$ cat config.mk
export PLATFORM = asap7
export DESIGN_NAME = ps2_rx_fifo
export DESIGN_NICKNAME = d
export VERILOG_FILES = /design/src/rtl/ps2_rx_fifo.sv
export SDC_FILE = /design/constraint.sdc
export NUM_CORES = 1
export LEC_CHECK = 0
export ABC_CLOCK_PERIOD_IN_PS = 870
export BUFFER_PORTS_ARGS = -buffer_cell BUFx3_ASAP7_75t_R
export CELL_PAD_IN_SITES_DETAIL_PLACEMENT = 1
export CELL_PAD_IN_SITES_GLOBAL_PLACEMENT = 1
export CORE_MARGIN = 1
export CORE_UTILIZATION = 41
export CORNER = WC
export DETAILED_ROUTE_END_ITERATION = 16
export PLACE_DENSITY = 0.78
export SYNTH_ARGS = -nofsm -noshare
export SYNTH_HDL_FRONTEND = slang
export SYNTH_SLANG_ARGS = --single-unit
$ cat constraint.sdc
# times in ps, capacitances in fF
create_clock -name clk -period 870 [get_ports clk]
set_clock_uncertainty 10 [all_clocks]
set_input_delay 130.5 -clock clk [delete_from_list [all_inputs] [get_ports clk]]
set_output_delay 130.5 -clock clk [all_outputs]
set_load 3 [all_outputs]
$ cat src/rtl/ps2_rx_fifo.sv
// PS/2 device-to-host receiver: pin synchronisers, 11-bit frame deframer with timeout,
// and a small receive FIFO with an edge-triggered, active-low pop request.
module ps2_rx_fifo #(
  parameter int unsigned DEPTH_LOG2 = 3,
  parameter int unsigned TIMEOUT    = 50000
) (
  input  logic       clk,
  input  logic       clrn,
  input  logic       ps2_clk,
  input  logic       ps2_data,
  input  logic       nextdata_n,
  output logic [7:0] data,
  output logic       ready,
  output logic       overflow,
  output logic       frame_err
);

  localparam int unsigned Depth = 2 ** DEPTH_LOG2;
  localparam int unsigned TmoW  = $clog2(TIMEOUT + 1);

  typedef enum logic {StIdle, StShift} state_e;

  // Synchronisers and falling-edge detect
  logic [2:0] ps2c_sync_q;
  logic [1:0] ps2d_sync_q;
  logic       fall;
  logic       bit_in;

  assign fall   = ps2c_sync_q[2] & ~ps2c_sync_q[1];
  assign bit_in = ps2d_sync_q[1];

  // Deframer state
  state_e            state_q, state_d;
  logic [3:0]        bitcnt_q, bitcnt_d;
  logic [9:0]        shreg_q, shreg_d;
  logic [TmoW-1:0]   tmo_q, tmo_d;
  logic              frame_err_q, frame_err_d;
  logic [9:0]        frame;
  logic              frame_ok;
  logic              push;

  // {stop, parity, d7..d0} as seen on the fall that samples the stop bit
  assign frame    = {bit_in, shreg_q[9:1]};
  assign frame_ok = frame[9] & (^frame[8:0]);

  always_comb begin
    state_d     = state_q;
    bitcnt_d    = bitcnt_q;
    shreg_d     = shreg_q;
    frame_err_d = 1'b0;
    push        = 1'b0;
    tmo_d       = tmo_q;
    if (fall) begin
      tmo_d = '0;
    end else if (tmo_q != TmoW'(TIMEOUT)) begin
      tmo_d = tmo_q + TmoW'(1);
    end

    case (state_q)
      StIdle: begin
        if (fall && !bit_in) begin
          state_d  = StShift;
          bitcnt_d = 4'd1;
          shreg_d  = '0;
        end
      end
      StShift: begin
        if (fall) begin
          shreg_d  = {bit_in, shreg_q[9:1]};
          bitcnt_d = bitcnt_q + 4'd1;
          if (bitcnt_q == 4'd10) begin
            state_d  = StIdle;
            bitcnt_d = '0;
            if (frame_ok) begin
              push = 1'b1;
            end else begin
              frame_err_d = 1'b1;
            end
          end
        end else if (tmo_q == TmoW'(TIMEOUT)) begin
          state_d     = StIdle;
          bitcnt_d    = '0;
          frame_err_d = 1'b1;
        end
      end
      default: state_d = StIdle;
    endcase
  end

  always_ff @(posedge clk) begin
    if (!clrn) begin
      ps2c_sync_q <= 3'b111;
      ps2d_sync_q <= 2'b11;
      state_q     <= StIdle;
      bitcnt_q    <= '0;
      shreg_q     <= '0;
      tmo_q       <= '0;
      frame_err_q <= 1'b0;
    end else begin
      ps2c_sync_q <= {ps2c_sync_q[1:0], ps2_clk};
      ps2d_sync_q <= {ps2d_sync_q[0], ps2_data};
      state_q     <= state_d;
      bitcnt_q    <= bitcnt_d;
      shreg_q     <= shreg_d;
      tmo_q       <= tmo_d;
      frame_err_q <= frame_err_d;
    end
  end

  assign frame_err = frame_err_q;

  // Receive FIFO
  logic [7:0]            mem_q [Depth];
  logic [DEPTH_LOG2-1:0] rd_ptr_q, wr_ptr_q;
  logic [DEPTH_LOG2:0]   count_q;
  logic                  overflow_q;
  logic                  nd_q;
  logic                  pop;
  logic                  full;
  logic                  wr_en;

  assign ready = (count_q != '0);
  assign data  = mem_q[rd_ptr_q];
  assign full  = (count_q == (DEPTH_LOG2 + 1)'(Depth));
  assign pop   = nd_q & ~nextdata_n & ready;
  // A simultaneous pop frees the slot, so a push into a full FIFO still lands
  assign wr_en = push & (~full | pop);

  always_ff @(posedge clk) begin
    if (!clrn) begin
      for (int unsigned i = 0; i < Depth; i++) begin
        mem_q[i] <= '0;
      end
      rd_ptr_q   <= '0;
      wr_ptr_q   <= '0;
      count_q    <= '0;
      overflow_q <= 1'b0;
      nd_q       <= 1'b1;
    end else begin
      nd_q <= nextdata_n;
      if (wr_en) begin
        mem_q[wr_ptr_q] <= frame[7:0];
        wr_ptr_q        <= wr_ptr_q + 1'b1;
      end
      if (pop) begin
        rd_ptr_q <= rd_ptr_q + 1'b1;
      end
      case ({wr_en, pop})
        2'b10:   count_q <= count_q + 1'b1;
        2'b01:   count_q <= count_q - 1'b1;
        default: count_q <= count_q;
      endcase
      if (push && !wr_en) begin
        overflow_q <= 1'b1;
      end
    end
  end

  assign overflow = overflow_q;

endmodule

==> results of run 1 <==
-- power groups by stage --
stage,logic (mW),clock network (mW),registers (mW)
floorplan,0.0153,0,0.132
global placement,0.0159,0,0.133
detailed placement,0.0163,0,0.133
CTS,0.0163,0.198,0.129
global route,0.0171,0.202,0.129
finish,0.0163,0.196,0.129
-- flip-flops by register name (all words and copies together) (netlist names), named ones only --
register / flops
bitcnt_q: 4
count_q: 4
frame_err: 1
mem_q: 64
nd_q: 1
overflow: 1
ps2c_sync_q: 3
ps2d_sync_q: 2
rd_ptr_q: 3
shreg_q: 9
state_q: 1
tmo_q: 16
wr_ptr_q: 3
-- cells in the mapped netlist (6+ instances only) --
cell type,count,area (um^2)
AND2x2,35,3.06
AND3x1,82,7.17
AND4x1,10,1.02
AO21x1,71,6.21
BUFx2,43,3.13
DFFHQNx1,115,33.5
INVx1,80,3.50
NAND2x1,57,4.99
NOR2x1,47,4.11
OA211x2,36,4.20
OA21x2,16,1.63
OAI21x1,6,0.700
OAI22x1,8,1.17
OR2x2,18,1.57
OR3x1,27,2.36
OR4x1,6,0.612
XNOR2x2,7,1.12
-- worst paths after layout --
| path | from | cells past startpoint | end | slack, ps |
|---|---|---|---|---|
| setup / recovery | flip-flop | 6 | data[5] | 153 |
| hold / removal | ps2_data | 2 | ps2d_sync_q[0] | 31 |
| setup reg to reg | ps2c_sync_q[1] | 10 | count_q[2] | 223 |
| hold reg to reg | ps2d_sync_q[0] | 1 | ps2d_sync_q[1] | 59 |
-- stage by stage --
step | cell area, um^2 | worst slack [ps]
finish | 92.9 | 153
global route | 92.9 | 129
CTS | 92.9 | 147
detailed placement | 85.4 | 238
global placement | 85.4 | 255
floorplan | 83.9 | 279
-- logic make-up after synthesis --
family | after synthesis | share of synthesized area
AND/OR/NAND/NOR | 289 | 0.311
AO/OA/AOI/OAI | 142 | 0.176
buffers and inverters | 123 | 0.0791
flip-flops | 115 | 0.400
XOR/XNOR | 16 | 0.0313
adder cells (fa/ha/maj) | 1 | 0.00243
-- routing by layer --
layer	track usage	vias up	routed length, um
M1	-	2280	-
M2	0.178	3154	693
M3	0.163	210	844
M4	0.0212	27	107
M5	0.0180	0	23
M6	0	0	0
M7	0	-	0
-- layout make-up --
class                   instances  area [um^2]  area share
clock inverters                 3        0.248     0.00267
repair buffers                 19         1.60      0.0173
flip-flops and latches        115         33.6       0.361
multi-input cells             448         43.7       0.470
clock buffers                  29         7.23      0.0779
well taps                     104         3.03      0.0326
inverters                      80         3.51      0.0378
-- worst max-delay path, cell delays in order (launching register included) --
cell and delay [ps]:
DFFHQNx2 139, BUFx2 111, NAND2x1 26, OA211x2 64, AO21x1 39, OA21x2 38, BUFx3 33
==> metrics, run 1 <==
status finished clean; first-pass detailed-route iteration total 4; f_max 1390 MHz; Yosys warnings 1; first-pass GRT wire length 2.66 mm; Worst-Margin Slew 261 ps; CP Data Arrival Time 576 ps; WL/cell 2.09 um; RePlAce Congestion 0.542; Cell Rows 52; hold_buf cts 0; setup TNS 0 ps; Cell Area, Synth 83.9 um^2; Worst VDD drop 1.40 mV; CTS tree built; sequential fraction of the synthesis area 0.400; GRT Residual Overflow 0; synthesized area per cell 0.122 um^2; most common cell after layout, fill and taps aside DFFHQNx1; clock network fraction of total power 0.575; layout cell share with drive strength beyond 1 0.252; Post-CTS Setup Inserts 0; ys flop type DFFHQNx1; Fillers 1299; CTS buffer count 17; Post-Route Utilization 0.464; Final Hold Fails 0; # IOs 16; Seq pwr share 0.378; clock buffer depth 2; CP startpoint kind flip-flop; final setup fails 0; vias in the first global route 5396; hold crit path type input pin to flip-flop; Routed Antenna Nets 0; P_int 0.273 mW; Crit Path Max Fanout 22; Net Count, Synth 692; clock root cell BUFx4; net switching power 0.0667 mW; Comb pwr share 0.048; PD cells 3670 nW/um^2; crit end category output pin; worst path required time 730 ps; Die X 16.3 um; vias 5671; hold_ws 31.1 ps; RSZ-0062 raised after global routing no; ys async rst share 0; Post-Synthesis Cells 686; n_diodes 0; Routed WL 1.67 mm; MaxCap Viol Count 0; Placed Cells 766; Cell Count, Final, Fillers Out 798; #FFs+latches synth 115; Max Slew Vio Count 0; clk slew on worst S/H paths 22 ps; vias per cell 7.11; Final Power 0.341 mW; fin crit period 717 ps; GRT Resource Usage Total 0.0784; crit share post-route 0.824; DRC viols 0; initial DRC count 145; count of H-tree levels built during CTS 4; nets@finish 687; Leak 1330 nW; worst skew pair latency 123 ps; Distinct cells, synth 27; pin count of the biggest net entering global routing 44; sw frac 0.196; cts repair resizes 0; Area Overhead vs Synth 10.8%; Crit Path Class flip-flop to output pin; initial core utilization 0.419; DP HPWL 1.14 mm; Die Area 266 um^2; core area 200 um^2; Die H 16.3 um; Worst slew margin 0.185; clock sink count 115; I/O Buffers 15; leading cell types in the layout, fill and taps excluded DFFHQNx1 (113), AND3x1 (82), INVx1 (79)
No activity file was read; power rests on OpenSTA's default activity.
==> run 2: changes to the inputs <==
ABC_CLOCK_PERIOD_IN_PS = 723   (was 870)
clock period = 723 ps   (was 870 ps; I/O delays follow)
==> metrics, run 2 (synthesized netlist as in run 1, its figures left out) <==
CP Data Arrival Time 568 ps; Final Hold Fails 0; vias in the first global route 5437; Die X 16.3 um; net switching power 0.0767 mW; Cell Count, Final, Fillers Out 801; f_max 1460 MHz; initial DRC count 149; core area 200 um^2; clock buffer depth 2; RSZ-0062 raised after global routing no; first-pass GRT wire length 2.73 mm; vias 5652; most common cell after layout, fill and taps aside DFFHQNx1; GRT Residual Overflow 0; first-pass detailed-route iteration total 4; Max Slew Vio Count 0; Place WS 94.6 ps; status finished clean; crit share post-route 0.949; vias per cell 7.06; Die Area 266 um^2; clock sink count 115; initial core utilization 0.419; layout cell share with drive strength beyond 1 0.255; Post-Route Utilization 0.461; Most flops, register mem_q; MaxCap Viol Count 0; final setup fails 0; Routed WL 1.73 mm; Worst slew margin 0.215; CTS buffer count 17; Finished Cell Area 92.2 um^2; Cell Rows 52; worst path required time 605 ps; DP HPWL 1.16 mm; # IOs 16; RePlAce Congestion 0.555; DRC viols 0; count of H-tree levels built during CTS 4; clk slew on worst S/H paths 21 ps; I/O Buffers 15; Worst VDD drop 1.41 mV; clock root cell BUFx4; Placed Cells 767; leading cell types in the layout, fill and taps excluded DFFHQNx1 (113), AND3x1 (82), INVx1 (79); final setup margin 36.9 ps; post-placement cell area 85.5 um^2; Routed Antenna Nets 0; GRT Resource Usage Total 0.0808; Fillers 1280; biggest regs mem_q (64), tmo_q (16), shreg_q (9); sw frac 0.201; Crit Path Class flip-flop to output pin; PD cells 4150 nW/um^2; worst skew pair latency 124 ps; pin count of the biggest net entering global routing 49; clock network fraction of total power 0.543; Area Overhead vs Synth 9.91%; fin crit period 686 ps; setup TNS 0 ps; hold crit path type input pin to flip-flop; Leak 1310 nW; Crit Path Max Fanout 32; P_int 0.304 mW; WL/cell 2.15 um; max reg flops 64; Die H 16.3 um; Seq pwr share 0.403; n_diodes 0; Worst-Margin Slew 251 ps; Comb pwr share 0.054; CTS tree built; crit end category output pin; CP startpoint kind flip-flop; nets@finish 690
## run 2: cell count changes in the layout (fill, tap and decap cells not counted)
cell	change
BUFx24	-3
INVx5	-1
BUFx10	+1
BUFx4f	+1
BUFx3	+1
BUFx2	+4
## run 2: worst paths after layout
| check | start | to | slack, ps | cells past startpoint |
|---|---|---|---|---|
| hold / removal | nextdata_n | nd_q | 15 | 2 |
| setup / recovery | flip-flop | data[7] | 37 | 6 |
| hold reg to reg | ps2c_sync_q[0] | ps2c_sync_q[1] | 59 | 1 |
| setup reg to reg | shreg_q[5] | mem_q[0][6] | 87 | 7 |
## run 2: area by class of cell
| cell class | count | area (um^2) | share of cell area |
|---|---|---|---|
| clock inverter | 2 | 0.146 | 0.00158 |
| tap | 104 | 3.03 | 0.0329 |
| multi-input combinational | 448 | 43.7 | 0.474 |
| inverter | 80 | 3.51 | 0.0381 |
| sequential | 115 | 33.6 | 0.364 |
| timing repair buffer | 22 | 1.84 | 0.0199 |
| clock buffer | 30 | 6.39 | 0.0693 |
## run 2: worst max-delay path, stage by stage, from the launching register on
cell,delay [ps]
DFFHQNx2,109
BUFx2,128
NAND2x1,30
OA211x2,65
AO21x1,37
OA21x2,39
BUFx3,34
## run 2: timing repair
action	4_1_cts	5_1_grt
setup buffers	0	0
endpoints found under the hold margin	0	2
hold buffers	0	2
gates resized for setup	0	0
## run 2: layer usage
metal	up-vias	GRT usage	wire (um)
M1	2285	-	-
M2	3151	0.181	713
M3	188	0.170	894
M4	28	0.0233	91
M5	0	0.0171	26
M6	0	0	0
M7	-	0	0
## run 2: metrics by stage
step	hold WS (ps)	power [mW]
finish	15.0	0.382
global route	5.57	0.391
CTS	6.42	0.384
detailed placement	59.0	0.179
global placement	58.3	0.179
floorplan	57.4	0.176
## run 2: power groups by stage
stage | logic [mW] | clock network, mW | registers, mW
floorplan | 0.0182 | 0 | 0.158
global placement | 0.0199 | 0 | 0.159
detailed placement | 0.0204 | 0 | 0.159
CTS | 0.0205 | 0.209 | 0.154
global route | 0.0218 | 0.215 | 0.154
finish | 0.0206 | 0.207 | 0.154
==> run 3: changes to the inputs <==
ABC_AREA = 1   (was not set)
PLACE_DENSITY = 0.77   (was 0.78)
==> metrics, run 3 <==
Worst slew margin 0.198; I/O Buffers 15; Final Hold Fails 0; Yosys warnings 1; Net Count, Synth 619; Area Overhead vs Synth 10.9%; Leak 1180 nW; Crit Path Class flip-flop to output pin; sequential fraction of the synthesis area 0.415; Die H 16.0 um; clock sink count 115; synth cell count leaders DFFHQNx1 (115), INVx1 (84), AO21x1 (75); post-synth top area cell DFFHQNx1; Slowest Stage Delay on Critical Path 120 ps; worst path required time 605 ps; Max Slew Vio Count 0; synthesized area per cell 0.132 um^2; count of H-tree levels built during CTS 4; clock root cell BUFx4; Distinct cells, synth 35; PD cells 3930 nW/um^2; Critical Path, Cell by Cell INVx1 > BUFx3 > AO21x1 > AO21x1 > OAI21x1 > BUFx3; most common cell after layout, fill and taps aside DFFHQNx1; f_max 1510 MHz; hold crit path type input pin to flip-flop; WL/cell 2.00 um; vias in the first global route 4931; Routed Antenna Nets 0; DRC viols 0; Crit Path Max Fanout 24; core area 193 um^2; biggest regs mem_q (64), tmo_q (16), shreg_q (9); CP delay by family, top buffers and inverters; Finished Cell Area 89.6 um^2; crit end category output pin; clock buffer depth 2; Critical Path Slowest Stage Cell INVx1; first-pass detailed-route iteration total 3; GRT Max-Usage Layer M2; M4 Use GR 0.0207; CP Data Arrival Time 542 ps; clk slew on worst S/H paths 21 ps; Most flops, register mem_q; Cell Area, Synth 80.8 um^2; leading cell types in the layout, fill and taps excluded DFFHQNx1 (115), INVx1 (84), AO21x1 (75); # IOs 16; Cell Count, Final, Fillers Out 750; Yosys top cell area share 0.415; n_diodes 0; Place WS 114 ps; #FFs+latches synth 115; first-pass GRT wire length 2.43 mm; nets@finish 641; post-placement cell area 83.3 um^2; vias per cell 6.70; status finished clean; ranking of synthesized cells by area DFFHQNx1 (42%), AO21x1 (8.1%), NAND2x1 (7.4%); Worst VDD drop 1.45 mV; M3 GRT Util 0.148; initial DRC count 100; CTS tree built; Placed Cells 717; Post-CTS Setup Inserts 0; Post-Synthesis Cells 613; final setup margin 62.6 ps; crit share post-route 0.913; final setup fails 0; pin count of the biggest net entering global routing 33; GRT Residual Overflow 0; Worst-Margin Slew 257 ps; worst skew pair latency 124 ps; Die X 16.0 um; initial core utilization 0.420; CP Buf/Inv Count 3; setup TNS 0 ps; MaxCap Viol Count 0; Die Area 257 um^2; RePlAce Congestion 0.549; fin crit period 660 ps; ys flop type DFFHQNx1; CTS buffer count 17; Post-Route Utilization 0.465; layout cell share with drive strength beyond 1 0.208; Routed WL 1.50 mm; GRT Resource Usage Total 0.0734; CP startpoint kind flip-flop; ys async rst share 0; DP HPWL 1.09 mm; grt M2 use 0.171; RSZ-0062 raised after global routing no; vias 5024; Cell Rows 51; max reg flops 64; most common cell in the synthesized netlist DFFHQNx1
[run 3: timing repair]
item / CTS / global route
hold buffers: 0 / 1
endpoints found under the hold margin: 0 / 1
gates resized for setup: 0 / 0
[run 3: final cells by class]
type | instances | area (um^2)
Clock buffer | 25 | 5.48
Clock inverter | 7 | 0.787
Fill cell | 1201 | 103
Inverter | 88 | 3.91
Multi-Input combinational cell | 383 | 40.5
Sequential cell | 115 | 33.5
Tap cell | 102 | 2.97
Timing Repair Buffer | 30 | 2.43
[run 3: final timing paths]
path	depth (start not counted)	endpoint	slack [ps]	startpoint
worst max register to register	10	mem_q[6][4]	104	shreg_q[9]
worst min-delay path	2	ps2d_sync_q[1]	8	clrn
worst min register to register	1	ps2c_sync_q[1]	54	ps2c_sync_q[0]
worst max-delay path	6	data[4]	63	flip-flop
[run 3: cells by family after synthesis]
group                      after synthesis  synth area share
DFF                                    115             0.415
and+or+nand+nor                        184             0.221
AOI/OAI and AO/OA                      191             0.263
adders and majority gates                1           0.00253
xor gates and xnor gates                 7            0.0144
buffers and inverters                  115            0.0839
[run 3: per-stage QoR]
stage | hold WS, ps | power [mW]
2_1_floorplan | 57.4 | 0.162
3_3_place_gp | 58.0 | 0.163
3_5_place_dp | 58.2 | 0.163
4_1_cts | 0.995 | 0.354
5_1_grt | 1.49 | 0.360
6_report | 7.61 | 0.352
[run 3: per-layer routing]
layer | share of wire | vias up | routed length [um]
M7 | 0 | - | 0
M2 | 0.43 | 2803 | 646
M3 | 0.50 | 146 | 746
M4 | 0.061 | 14 | 91
M1 | - | 2061 | -
M5 | 0.011 | 0 | 16
M6 | 0 | 0 | 0
[run 3: power breakdown]
part | internal, mW | total (mW) | switching (mW) | leakage, nW
Combinational | 0.00252 | 0.00843 | 0.00514 | 763
Sequential | 0.149 | 0.150 | 0.000451 | 293
Clock | 0.129 | 0.194 | 0.0650 | 124
Total | 0.281 | 0.352 | 0.0706 | 1180
[run 3: worst register-to-register path, delay by kind of cell, from the launching register on]
kind,cells,stage delay [ps]
AOI/OAI and AO/OA,2,63
xor gates and xnor gates,1,72
buffers and inverters,1,27
DFF,1,113
and+or+nand+nor,6,319
